**config.mk**
```make
export PLATFORM = asap7
export DESIGN_NAME = seq_gen_param
export DESIGN_NICKNAME = d
export VERILOG_FILES = /design/src/rtl/seq_gen_pkg.sv /design/src/rtl/seq_shift_core.sv /design/src/rtl/seq_gen_param.sv
export SDC_FILE = /design/constraint.sdc
export NUM_CORES = 1
export LEC_CHECK = 0
export BUFFER_PORTS_ARGS = -buffer_cell BUFx3_ASAP7_75t_R
export CORE_ASPECT_RATIO = 1.1
export CORE_UTILIZATION = 55
export CORNER = BC
export CTS_CLUSTER_DIAMETER = 20
export DETAILED_ROUTE_END_ITERATION = 6
export PLACE_DENSITY = 0.77
export RECOVER_POWER = 50
export SLEW_MARGIN = 20
export SYNTH_ARGS = -nofsm -noshare
export SYNTH_HDL_FRONTEND = slang
export SYNTH_SLANG_ARGS = --single-unit
```
**constraint.sdc**
```tcl
# times in ps, capacitances in fF
create_clock -name clk -period 315 [get_ports clk]
set_clock_uncertainty 15 [all_clocks]
set_input_delay 47.25 -clock clk [delete_from_list [all_inputs] [get_ports clk]]
set_output_delay 47.25 -clock clk [all_outputs]
set_load 2 [all_outputs]
```
**src/rtl/seq_gen_pkg.sv**
```systemverilog
// seq_gen_pkg
//   Shared encodings for the parametrised serial sequence generator:
//   emission modes as seen on the mode port, and the controller state enum.
package seq_gen_pkg;

  localparam logic [1:0] MODE_ROT     = 2'd0;
  localparam logic [1:0] MODE_LFSR    = 2'd1;
  localparam logic [1:0] MODE_ONESHOT = 2'd2;
  // Encoding 3 is not named on purpose: the shift core treats it as rotate.

  typedef enum logic [1:0] {
    ST_IDLE = 2'd0,
    ST_RUN  = 2'd1,
    ST_DONE = 2'd2
  } state_t;

endpackage

```
**src/rtl/seq_shift_core.sv**
```systemverilog
// seq_shift_core
//   W-bit pattern register with parallel load and a mode-dependent
//   next-value function. It holds no sequencing state of its own; the
//   parent decides when to load and when to shift.
//
// Ports
//   clk    in   clock, rising edge
//   rst_n  in   asynchronous active-low reset (q <= INIT)
//   load   in   parallel load q <= d (wins over shift)
//   d      in   W-bit pattern / LFSR seed
//   shift  in   advance q by one step
//   mode   in   0 rotate, 1 LFSR, 2 one-shot, 3 rotate
//   taps   in   LFSR feedback tap mask
//   q      out  current register contents, q[W-1] is the next serial bit
module seq_shift_core
  import seq_gen_pkg::*;
#(
  parameter int             W    = 6,
  parameter logic [W-1:0]   INIT = 6'b100111
) (
  input  logic         clk,
  input  logic         rst_n,
  input  logic         load,
  input  logic [W-1:0] d,
  input  logic         shift,
  input  logic [1:0]   mode,
  input  logic [W-1:0] taps,
  output logic [W-1:0] q
);

  logic [W-1:0] q_next;

  // All modes shift left so the pattern leaves MSB-first; they differ only
  // in what enters at bit 0.
  always_comb begin
    q_next = {q[W-2:0], q[W-1]};
    case (mode)
      MODE_LFSR:    q_next = {q[W-2:0], ^(q & taps)};
      MODE_ONESHOT: q_next = {q[W-2:0], 1'b0};
      default:      q_next = {q[W-2:0], q[W-1]};
    endcase
  end

  always_ff @(posedge clk or negedge rst_n) begin
    if (!rst_n) begin
      q <= INIT;
    end else if (load) begin
      q <= d;
    end else if (shift) begin
      q <= q_next;
    end
  end

endmodule

```
**src/rtl/seq_gen_param.sv**
```systemverilog
// seq_gen_param
//   Serial sequence generator. A start in IDLE emits the current register
//   contents MSB-first for reps W-bit periods (reps = 0: until stop), in
//   rotate, LFSR or one-shot mode, then pulses done for one cycle.
//
//   state   | meaning
//   --------+------------------------------------------------------------
//   ST_IDLE | waiting; load writes the pattern, start begins emission
//   ST_RUN  | shifting one bit per clock, counting bits and periods
//   ST_DONE | one-cycle completion pulse, inputs ignored, back to IDLE
//
// Ports
//   clk    in   clock, rising edge
//   rst_n  in   asynchronous active-low reset
//   load   in   in IDLE: pattern register <= d (priority over start)
//   d      in   W-bit pattern / LFSR seed
//   taps   in   LFSR tap mask, captured on start
//   mode   in   emission mode, captured on start
//   start  in   in IDLE: begin emission from the current pattern
//   reps   in   number of W-bit periods, 0 = endless; captured on start
//   stop   in   in RUN: abort at the next edge without done
//   out    out  serial bit, q[W-1] while busy, else 0
//   busy   out  high while emitting
//   done   out  one-cycle pulse after the final period
module seq_gen_param
  import seq_gen_pkg::*;
#(
  parameter int           W    = 6,
  parameter int           CW   = 8,
  parameter logic [W-1:0] INIT = 6'b100111
) (
  input  logic          clk,
  input  logic          rst_n,
  input  logic          load,
  input  logic [W-1:0]  d,
  input  logic [W-1:0]  taps,
  input  logic [1:0]    mode,
  input  logic          start,
  input  logic [CW-1:0] reps,
  input  logic          stop,
  output logic          out,
  output logic          busy,
  output logic          done
);

  localparam int BW = $clog2(W);

  state_t        state;
  logic [BW-1:0] bit_cnt;
  logic [CW-1:0] per_cnt;
  logic [1:0]    mode_r;
  logic [W-1:0]  taps_r;
  logic [CW-1:0] reps_r;
  logic [W-1:0]  q;

  logic          bit_wrap;
  logic [CW-1:0] per_cnt_inc;
  logic          last_period;
  logic          core_load;
  logic          core_shift;

  assign bit_wrap    = (bit_cnt == BW'(W - 1));
  assign per_cnt_inc = per_cnt + 1'b1;
  // With reps_r = 0 this never matches, so the period counter simply wraps.
  assign last_period = (reps_r != '0) && (per_cnt_inc == reps_r);

  assign core_load  = load && (state == ST_IDLE);
  assign core_shift = (state == ST_RUN);

  seq_shift_core #(
    .W    (W),
    .INIT (INIT)
  ) u_core (
    .clk   (clk),
    .rst_n (rst_n),
    .load  (core_load),
    .d     (d),
    .shift (core_shift),
    .mode  (mode_r),
    .taps  (taps_r),
    .q     (q)
  );

  always_ff @(posedge clk or negedge rst_n) begin
    if (!rst_n) begin
      state   <= ST_IDLE;
      bit_cnt <= '0;
      per_cnt <= '0;
      mode_r  <= MODE_ROT;
      taps_r  <= '0;
      reps_r  <= '0;
      busy    <= 1'b0;
      done    <= 1'b0;
    end else begin
      done <= 1'b0;
      case (state)
        ST_IDLE: begin
          if (!load && start) begin
            mode_r  <= mode;
            taps_r  <= taps;
            // One-shot drains the register once, so only a single period
            // makes sense regardless of reps.
            reps_r  <= (mode == MODE_ONESHOT) ? CW'(1) : reps;
            bit_cnt <= '0;
            per_cnt <= '0;
            busy    <= 1'b1;
            state   <= ST_RUN;
          end
        end
        ST_RUN: begin
          if (stop) begin
            busy  <= 1'b0;
            state <= ST_IDLE;
          end else if (bit_wrap) begin
            bit_cnt <= '0;
            per_cnt <= per_cnt_inc;
            if (last_period) begin
              busy  <= 1'b0;
              done  <= 1'b1;
              state <= ST_DONE;
            end
          end else begin
            bit_cnt <= bit_cnt + 1'b1;
          end
        end
        ST_DONE: begin
          state <= ST_IDLE;
        end
        default: begin
          busy  <= 1'b0;
          state <= ST_IDLE;
        end
      endcase
    end
  end

  // busy is registered and resets asynchronously, so out drops with it.
  assign out = busy & q[W-1];

endmodule

```
Word-level counts from Yosys, hierarchy flattened
Cells that the tools add are included.

storage, ports and cells
  input port bits = 27
  flip-flop bits (word level) = 37
  output and inout port bits = 3
  word-level logic and storage cells = 66

operators by class
  add/subtract/negate cells = 2
  eq/ne operators = 12
  bitwise gates (word level) = 3
  muxes and demuxes = 26
  reduce and logical (&&, ||, !) cells = 14

operator list
  kind                                           count
  two-way mux 8 bit                              4
  case mux 8 bit (2 select lines)                1
  two-way mux 6 bit                              2
  two-way mux 3 bit                              3
  adder 8 x 1 -> 8 bit, second input constant    1
  == test 8 bit                                  1
  two-way mux 1 bit                              8
  two-way mux 2 bit                              4
  AND reduction 4 bit                            2
  nonzero test 8 bit                             1
  AND 6 bit                                      1
  == test 2 bit, second input constant           3
  inequality test 3 bit, second input constant   2
  case mux 3 bit (2 select lines)                1
  AND reduction 3 bit                            2
  XOR reduction 6 bit                            1
  == test 2 x 1 -> 1 bit, second input constant  2
  inequality test 2 bit, second input constant   2
  case mux 2 bit (2 select lines)                1
  nonzero test 2 bit                             2
  adder 3 x 1 -> 3 bit, second input constant    1
  == test 3 bit, second input constant           1
  logical AND 1 bit                              3
  case mux 1 bit (3 select lines)                1
  7 further kinds                                7

Depth between registers and ports, before layout
Gate-level depths: netlist of the first run.

  depth in word-level cells = 7
  mapped depth = 8
  mapped depth without buffers = 6

Modules after synthesis
From an unflattened synthesis of the first run, not the netlist that was laid out.

unflattened totals
  cells, all modules = 248
  area, all modules = 32.674 um^2

by module, submodules not included
  module          times used  sequential area each (um^2)  area each (um^2)  cells an instance
  seq_gen_param   1           11.751                       25.384            189
  seq_shift_core  1           2.274                        7.290             59

Least setup slack after synthesis of the first run
No wires, ideal clock.

  path type = register to register
  from = reg per_cnt[3]
  to = reg busy
  required time = 294.8 ps
  cell stages (with the launch flop) = 9
  library setup time = 5.2 ps
  slack = 84.6 ps
  clock period less this slack = 230.4 ps
  arrival = 210.1 ps
  buffers on the path = 2
  cells stage by stage = DFFASRHQNx1 BUFx6f OR5x1 BUFx6f OR3x1 AO32x1 OR4x1 AO21x1 AO21x2

between the ends
  cells in the longest elaborated chain, start to end = 5

RTL lines
  what                                    RTL line              text
  start: declaration                      seq_gen_param.sv:50   logic [CW-1:0] per_cnt;
  start signal: assignment                seq_gen_param.sv:116  per_cnt <= per_cnt_inc;
  adder 8 x 1 -> 8 bit                    seq_gen_param.sv:63   assign per_cnt_inc = per_cnt + 1'b1;
  == test 8 bit                           seq_gen_param.sv:65   assign last_period = (reps_r != '0) && (per_cnt_inc == reps_r);
  logical AND 1 bit                       seq_gen_param.sv:65
  inequality test 3 bit (no source line)  --
  AND reduction 4 bit (no source line)    --
  end signal: assignment                  seq_gen_param.sv:92   busy <= 1'b0;
  end signal: assignment                  seq_gen_param.sv:106  busy <= 1'b1;
  end signal: assignment                  seq_gen_param.sv:112  busy <= 1'b0;
  end: declaration                        seq_gen_param.sv:42   output logic busy,

No other way between the ends.
A chain may end at the register's enable or synchronous reset.

Worst setup path in the final report of the first run
  from = reg per_cnt[1]
  to = reg busy

The elaborated chain is that of the path after synthesis.

==> flow_summary.toml, run 1 <==
[power_and_ir_drop]
vdd_drop_max_mv = 2.96
power_per_cell_area_mw_per_mm2 = 15100
power_leakage_nw = 18.3

[timing]
period_needed_ps = 265
final_hold_viol_count = 0
fmax_ghz = 3.78
setup_viol = 0
rsz0062_at_grt = "false"
finalCritPeriodShare = 0.841
slew_viol_final = 0
whs_ps = 2.31
tightest_slew_ps = 124
relSlewSlack = 0.611
setup-tns-final_ps = 0

[worst_setup_path]
critical_path.top_delay_family = "simple AND/OR/NAND/NOR gates"
worst-path-buf-inv = 0
path_class = "reg2reg"
critPathMaxFanout = 10
crit_required_ps = 336
critical_path.cell_chain = "OR5x1 -> OR3x1 -> AO32x1 -> OR4x1 -> AO21x1 -> AO21x2"
startpoint_type = "flop"
critPathSlowestCell = "OR5x1"
crit_path_end_kind = "flop"
critPathMaxStageDelay_ps = 65
critPathArrivalTime_ps = 285

[placed_design]
gp_congestion = 0.535
dpl.hpwl_um = 419
placed_cell_area_um2 = 37.3
port-buffer-count = 29

[grt]
grt_pass1_vias = 2030
grt_overflow_total = 0
grt_use_total = 0.0748
grt_pass1_wl_um = 890
grt_max_degree = 38

[clock_tree]
h-tree-depth = 2
cts_tree = "built"
clkTransAtPathRegs_ps = 25
postCtsSetupBuffers = 0
clock_latency_ps = 39
cts_buffers = 5
cts_root_buf = "BUFx2"
cts.sinks = 37
cts_buffer_depth = 2

[final_layout]
fin_area_um2 = 38.2
layout_common_cells = "37 x DFFASRHQNx1, 37 x TIEHIx1, 29 x INVx1, 29 x AO21x1, 29 x BUFx3"
drive_gt1_frac = 0.267
final_nets = 322
diodes = 0
post-route-util = 0.670
syn_to_final_growth_pct = 17.6

[die]
core_area_um2 = 57.1
io_pins = 30
fp.dieH_um = 10.1
rows = 29
initial_core_util = 0.570
design.die.area_um2 = 93.9
die_x_um = 9.33

[routing]
wl_um = 545
firstDrtPassIters = 4
drc = 0
wire_per_inst_um = 1.54
drt_iter0_drc = 63
vias_per_cell = 6.28
ant_nets = 0
dr_total_vias = 2224

[synthesis]
synth_cells = 232
ys_async_sr_fraction = 1.00
synth-seq-cells = 37
yosysSeqAreaShare = 0.431
yosysUniqueCellTypes = 30
yosys_most_used_dff = "DFFASRHQNx1"
avgSynthCellArea_um2 = 0.140
yosys_warnings = 1
syn_area_um2 = 32.5

[job]
maxCapViolations = 0

[hold_path]
hold_class = "in2reg"

[run_status]
status = "complete, no violations"
==> state kept, by name, summed over array words and instances (netlist names) <==
name      count
bit_cnt       3
busy          1
done          1
mode_r        2
per_cnt       8
reps_r        8
state         2
taps_r        6
u_core.q      6
==> per-stage QoR <==
| step | worst slack (ps) | power, mW | instances |
|---|---|---|---|
| 5_1_grt | 46.6 | 0.598 | 354 |
| 2_1_floorplan | 84.6 | 0.426 | 268 |
| 3_5_place_dp | 56.5 | 0.456 | 345 |
| 4_1_cts | 51.8 | 0.580 | 353 |
| 6_report | 50.2 | 0.579 | 354 |
| 3_3_place_gp | 59.1 | 0.454 | 345 |
==> synth_stat cells (7+ instances only) <==
cell	number	area (um2)
INVx1	29	1.27
BUFx2	7	0.510
DFFASRHQNx1	37	14.0
OA21x2	8	0.816
NOR2x1	20	1.75
AO21x1	29	2.54
OR3x1	9	0.787
AND3x1	18	1.57
OAI21x1	7	0.816
XNOR2x2	12	1.92
NAND2x1	7	0.612
==> repair_timing <==
| item | in CTS | in global routing |
|---|---|---|
| gates resized for setup | 0 | 0 |
| endpoints found under the hold margin | 0 | 6 |
| hold buffers | 0 | 1 |
==> path summary, 6_finish.rpt <==
path                            start          end  slack, ps  cells past startpoint
max in group asynchronous       rst_n  u_core.q[1]        207                      2
min                           taps[4]    taps_r[4]          2                      2
min in group asynchronous       rst_n   per_cnt[2]         20                      2
min reg2reg                 reps_r[0]    reps_r[0]         29                      1
max reg2reg                per_cnt[1]         busy         50                      6
max                        per_cnt[1]         busy         50                      6
==> power by group <==
part / switching, mW / internal, mW / leakage [nW] / total, mW
logic: 0.0963 / 0.129 / 13.5 / 0.226
clock network: 0.0585 / 0.0682 / 0.718 / 0.127
registers: 0.0394 / 0.188 / 4.10 / 0.227
total: 0.194 / 0.385 / 18.3 / 0.579
==> routing by layer <==
metal	track usage	wire (um)
M3	0.144	252
M2	0.171	208
M6	0	0
M7	0	0
M5	0.0276	25
M4	0.0256	59
==> cell families (layout without fill, tap and decap cells) <==
logic type | after synthesis | count (layout) | synth area share
other | 1 | 37 | 0.00134
buffers and inverters | 41 | 69 | 0.0762
xor gates and xnor gates | 16 | 16 | 0.0789
AOI/OAI and AO/OA | 65 | 65 | 0.214
DFF | 37 | 37 | 0.431
and+or+nand+nor | 72 | 72 | 0.198
==> final cells by class <==
class / count / area [um2]
clock buffer: 8 / 0.904
tap: 58 / 1.69
tie: 37 / 1.62
timing repair buffer: 32 / 2.76
fill: 311 / 18.8
multi-input combinational: 153 / 16.0
sequential: 37 / 14.0
inverter: 29 / 1.27
Note: power is estimated with default switching activity, not from simulation.
==> run 2, diff against run 1 <==
--- a/config.mk
+++ b/config.mk
@@ -5,13 +5,14 @@
 export SDC_FILE = /design/constraint.sdc
 export NUM_CORES = 1
 export LEC_CHECK = 0
+export ABC_AREA = 1
 export BUFFER_PORTS_ARGS = -buffer_cell BUFx3_ASAP7_75t_R
 export CORE_ASPECT_RATIO = 1.1
-export CORE_UTILIZATION = 55
+export CORE_UTILIZATION = 53
 export CORNER = BC
 export CTS_CLUSTER_DIAMETER = 20
 export DETAILED_ROUTE_END_ITERATION = 6
-export PLACE_DENSITY = 0.77
+export PLACE_DENSITY = 0.78
 export RECOVER_POWER = 50
 export SLEW_MARGIN = 20
 export SYNTH_ARGS = -nofsm -noshare
==> constraint.sdc (replaced) <==
# times in ps, capacitances in fF
create_clock -name clk -period 215 [get_ports clk]
set_clock_uncertainty 15 [all_clocks]
set_input_delay 32.25 -clock clk [delete_from_list [all_inputs] [get_ports clk]]
set_output_delay 32.25 -clock clk [all_outputs]
set_load 2 [all_outputs]
==> run 2 against run 1 <==
  * The flow now finishes with violations (negative setup slack)
  * Register-to-register slack worse by 59 ps
  * Hold slack worse by 1.1 ps
  * Clock power grew 12%
  * Critical endpoint unchanged
  * Largest power group is now combinational cells
  * Highest routed layer unchanged
==> flow_summary.toml, run 2 <==
[worst_setup_path]
critPathArrivalTime_ps = 234
startpoint_type = "flop"
crit_required_ps = 225
path_class = "reg2reg"
crit_path_end_kind = "flop"
critPathMaxFanout = 5

[timing]
final_hold_viol_count = 0
setup-tns-final_ps = -30.1
tightest_slew_ps = 94.0
finalCritPeriodShare = 1.04
setup_viol = 4
slew_viol_final = 0
relSlewSlack = 0.706
rsz0062_at_grt = "true"
period_needed_ps = 224
setup_ws_ps = -8.61
fmax_ghz = 4.47

[clock_tree]
cts_buffer_depth = 2
cts_buffers = 5
clkTransAtPathRegs_ps = 26
cts_root_buf = "BUFx2"
h-tree-depth = 2
cts.sinks = 37
cts_tree = "built"
clock_latency_ps = 38

[final_layout]
reg_top3 = "per_cnt: 8 flops, reps_r: 8 flops"
diodes = 0
final_common_cell = "BUFx3"
drive_gt1_frac = 0.354
final_nets = 386
layout.cells.non_filler = 419
layout_common_cells = "48 x BUFx3, 44 x INVx1, 37 x DFFASRHQNx1, 37 x TIEHIx1, 36 x BUFx2"
post-route-util = 0.721
num-fill-cells = 322
syn_to_final_growth_pct = 31.1

[run_status]
failed_checks = "negative setup slack"
status = "finished with violations"

[synthesis]
yosys_most_used_dff = "DFFASRHQNx1"
synth_most_common_cell = "INVx1"
synthSimpleGateAreaFrac = 0.252
synth_cells = 242
synth_top_area_frac = 0.420
synth_comb_area_leader = "simple AND/OR/NAND/NOR gates"
ys_top_cells_by_count = "46 x INVx1, 37 x DFFASRHQNx1, 27 x NOR2x1, 20 x AND3x1, 20 x AO21x1"
synthXorXnorAreaFrac = 0.0885
ys_async_sr_fraction = 1.00
avgSynthCellArea_um2 = 0.138
yosysSeqAreaShare = 0.420
syn_area_um2 = 33.4
yosysUniqueCellTypes = 28
yosys_warnings = 1
yosys.area.top_type = "DFFASRHQNx1"
synth_compound_gate_area_share = 0.163
synth_area_leaders = "DFFASRHQNx1 42%, NOR2x1 7.1%, INVx1 6.0%"
synthAdderAreaFrac = 0
synth-seq-cells = 37

[grt]
grt_overflow_total = 0
grt_use_total = 0.0839
grt_pass1_vias = 2315
grt_max_degree = 27
grt_pass1_wl_um = 1050

[routing]
drc = 0
wire_per_inst_um = 1.52
wl_um = 637
dr_total_vias = 2446
firstDrtPassIters = 3
vias_per_cell = 5.84
drt_iter0_drc = 52
ant_nets = 0

[power_and_ir_drop]
vdd_drop_max_mv = 5.61
power_per_cell_area_mw_per_mm2 = 28800
power_leakage_nw = 22.6

[placed_design]
gp_congestion = 0.528
post-place-ws_ps = -7.11
placed_cells = 379
dpl.hpwl_um = 472
port-buffer-count = 29

[die]
fp.dieH_um = 10.3
initial_core_util = 0.550
io_pins = 30
rows = 30
design.die.area_um2 = 98.9
die_x_um = 9.57
core_area_um2 = 60.8

[job]
maxCapViolations = 0

[hold_path]
hold_class = "in2reg"
-- run 2: cell types whose count changed after synthesis, sizes merged, moves of 6 or more --
| cell | change |
|---|---|
| OR2 | -6 |
| INV | +18 |
| NOR2 | +13 |
| OR3 | -9 |
| AO21 | -10 |
| XOR2 | +12 |
| BUF | -6 |
| XNOR2 | -10 |
-- run 2: what timing repair did --
action	in CTS	in global routing
pin swaps	7	6
setup buffers	2	2
hold buffers	28	1
endpoints found under the hold margin	54	1
endpoints found under the setup margin	10	11
gates cloned	0	0
gates resized for setup	3	2
-- run 2: layout make-up --
cell class,instances,area [um2],share of cell area
clock buffers,7,0.612,0.0140
inverters,47,2.10,0.0479
multi-input cells,151,17.0,0.389
flip-flops and latches,37,14.0,0.320
well taps,60,1.75,0.0399
tie cells,37,1.62,0.0369
repair buffers,80,6.68,0.152
-- run 2: worst paths after layout --
| check | from | to | slack (ps) | cells past startpoint |
|---|---|---|---|---|
| min in group asynchronous | rst_n | taps_r[0] | 9 | 3 |
| max | per_cnt[0] | busy | -9 | 9 |
| min reg2reg | busy | busy | 30 | 1 |
| min | d[0] | u_core.q[0] | 1 | 4 |
| max in group asynchronous | rst_n | per_cnt[4] | 118 | 4 |
| max reg2reg | per_cnt[0] | busy | -9 | 9 |
-- run 2: cell families (layout without fill, tap and decap cells) --
family          count (synthesis)  in the layout
xor+xnor                       18             18
simple gates                   82             82
flops                          37             37
compound gates                 51             51
other cells                     1             37
buf+inv                        53            134
-- run 2: power breakdown --
group,switching (mW),internal (mW),total [mW]
Combinational,0.329,0.353,0.682
Sequential,0.0883,0.350,0.439
Clock,0.0833,0.0583,0.142
Total,0.500,0.762,1.26
-- run 2: through the flow --
stage	hold WS (ps)	total power, mW	cell area [um2]
after floorplan	-8.54	0.966	35.0
after global placement	28.9	1.09	40.5
after detailed placement	28.7	1.09	40.5
after CTS	0.262	1.24	43.5
after global routing	0.285	1.30	43.8
final	1.22	1.26	43.8
-- run 2: metal layers --
| layer | vias up | wire length, um | global-route usage |
|---|---|---|---|
| M3 | 134 | 325 | 0.170 |
| M2 | 1312 | 221 | 0.186 |
| M7 | - | 0 | 0 |
| M4 | 30 | 60 | 0.0230 |
| M6 | 0 | 0 | 0 |
| M1 | 970 | - | - |
| M5 | 0 | 30 | 0.0309 |
-- run 2: worst max-delay path: stages, from the launching register on --
cell and delay, ps:
DFFASRHQNx1 55, NOR2x2 24, NAND2x1 16, XOR2x2 24, XOR2x1 20, NAND2x1 10, NOR2x1 10, NAND3x1 16
AOI21x1 10, OAI21x1 9
==> run 3, diff against run 2 <==
--- a/config.mk
+++ b/config.mk
@@ -11,8 +11,9 @@
 export CORE_UTILIZATION = 53
 export CORNER = BC
 export CTS_CLUSTER_DIAMETER = 20
+export CTS_CLUSTER_SIZE = 24
 export DETAILED_ROUTE_END_ITERATION = 6
-export PLACE_DENSITY = 0.78
+export PLACE_DENSITY = 0.77
 export RECOVER_POWER = 50
 export SLEW_MARGIN = 20
 export SYNTH_ARGS = -nofsm -noshare
==> run 3 against run 2 <==
  * The run still ends with negative setup slack unresolved
  * Count of clock-buffer cells in the layout fell by 2
  * First-iteration DRC count shrank 31%
  * Core utilization increased by 0.19 points
  * Maximum frequency decreased by 1.2%
  * Power is 0.50% lower
==> flow_summary.toml, run 3 (synthesis results as in run 2) <==
[run_status]
status = "finished with violations"
failed_checks = "negative setup slack"

[power_and_ir_drop]
power_leakage_nw = 22.7
power_mw = 1.26
power_per_cell_area_mw_per_mm2 = 28600
vdd_drop_max_mv = 6.28

[timing]
tightest_slew_ps = 93.8
final_hold_viol_count = 0
finalCritPeriodShare = 1.05
relSlewSlack = 0.707
whs_ps = 2.16
period_needed_ps = 226
setup_ws_ps = -11.3
fmax_ghz = 4.42
slew_viol_final = 0
rsz0062_at_grt = "true"
setup_viol = 4
setup-tns-final_ps = -43.8

[worst_setup_path]
reg2reg_depth = 9
critPathMaxFanout = 5
startpoint_type = "flop"
crit_required_ps = 226
critPathArrivalTime_ps = 237
path_class = "reg2reg"
crit_path_end_kind = "flop"

[final_layout]
reg_top3 = "per_cnt: 8 flops, reps_r: 8 flops"
layout.cells.non_filler = 425
drive_gt1_frac = 0.356
final_nets = 391
diodes = 0
multi_input_area_um2 = 16.8
post-route-util = 0.723
num-fill-cells = 329
syn_to_final_growth_pct = 31.4
seq_area_um2 = 14.0
final_common_cell = "BUFx3"
layout_common_cells = "49 x BUFx3, 45 x INVx1, 40 x BUFx2, 37 x DFFASRHQNx1, 37 x TIEHIx1"

[die]
fp.dieH_um = 10.3
rows = 30
core_area_um2 = 60.8
die_x_um = 9.57
initial_core_util = 0.550
design.die.area_um2 = 98.9
io_pins = 30

[routing]
m2Wirelength_um = 236
ant_nets = 0
vias_per_cell = 5.93
firstDrtPassIters = 3
drc = 0
wl_m4_um = 61
wl_um = 646
drt_iter0_drc = 36
wire_per_inst_um = 1.52
dr_total_vias = 2520
m3_length_um = 323

[clock_tree]
cts.sinks = 37
clkTransAtPathRegs_ps = 29
cts_tree = "built"
cts_root_buf = "BUFx2"
cts_buffer_depth = 2
clock_latency_ps = 40
h-tree-depth = 2
cts_buffers = 5

[grt]
grt_pass1_wl_um = 1080
grt_max_degree = 28
busiest_layer = "M2"
grt_use_m3 = 0.167
grt_use_total = 0.0857
use_m2 = 0.199
grt_pass1_vias = 2420
grtUsagem4 = 0.0247
grt_overflow_total = 0

[job]
maxCapViolations = 0

[placed_design]
placed_cells = 381
dpl.hpwl_um = 467
gp_congestion = 0.558
port-buffer-count = 29

[hold_path]
hold_class = "in2reg"
hold_depth = 3
run 3: changes by cell type in the layout (fill, tap and decap cells not counted):
cell	before	now
BUFx2	36	40
BUFx3	48	49
BUFx6f	2	1
BUFx8	1	0
INVx1	44	45
INVx2	3	2
INVx3	0	1
INVx4	0	1
INVx5	0	1
NAND2x1	9	10
NAND2x2	3	2
NOR3x1	4	5
NOR3x2	1	0
run 3: final cells by class:
class / instances / share of cell area
Clock inverter: 3 / 0.00597
Inverter: 47 / 0.0475
Multi-Input combinational cell: 151 / 0.383
Tie cell: 37 / 0.0368
Sequential cell: 37 / 0.319
Timing Repair Buffer: 85 / 0.159
Tap cell: 60 / 0.0398
Clock buffer: 5 / 0.00830
run 3: critical path, cell delays in order, from the launching register on:
cell         delay [ps]
DFFASRHQNx1          55
NOR2x2               24
NAND2x2              17
XOR2x2               24
XOR2x1               21
NAND2x1              11
NOR2x1               10
NAND3x1              16
NAND2x1              10
OAI21x1               9
run 3: where the power goes:
group          switching (mW)  total [mW]  internal (mW)
clock network          0.0984       0.140         0.0416
registers              0.0870       0.437          0.350
logic                   0.327       0.679          0.352
total                   0.512        1.26          0.744
run 3: routing by layer:
| metal | share of wire | up-vias |
|---|---|---|
| M6 | 0 | 0 |
| M7 | 0 | - |
| M2 | 0.37 | 1375 |
| M3 | 0.50 | 143 |
| M4 | 0.094 | 20 |
| M1 | - | 982 |
| M5 | 0.039 | 0 |
run 3: what timing repair did:
| item | in CTS | in global routing |
|---|---|---|
| hold buffers | 33 | 1 |
| setup buffers | 1 | 1 |
| hold endpoints to repair | 57 | 1 |
| setup endpoints to repair | 5 | 4 |
| gates resized for setup | 1 | 0 |
| pin swaps | 4 | 5 |
run 3: path summary, 6_finish.rpt:
path | to | slack [ps] | from
min reg2reg | busy | 28 | busy
min in group asynchronous | per_cnt[3] | 12 | rst_n
min | u_core.q[3] | 2 | d[3]
max in group asynchronous | state[1] | 105 | rst_n
max | state[0] | -11 | per_cnt[0]
max reg2reg | state[0] | -11 | per_cnt[0]
run 3: stage by stage:
stage / area, um2 / worst slack (ps)
after floorplan: 35.0 / -8.33
after global placement: 40.6 / -7.70
after detailed placement: 40.6 / -11.3
after CTS: 43.8 / -11.0
after global routing: 43.9 / -19.7
final: 43.9 / -11.3
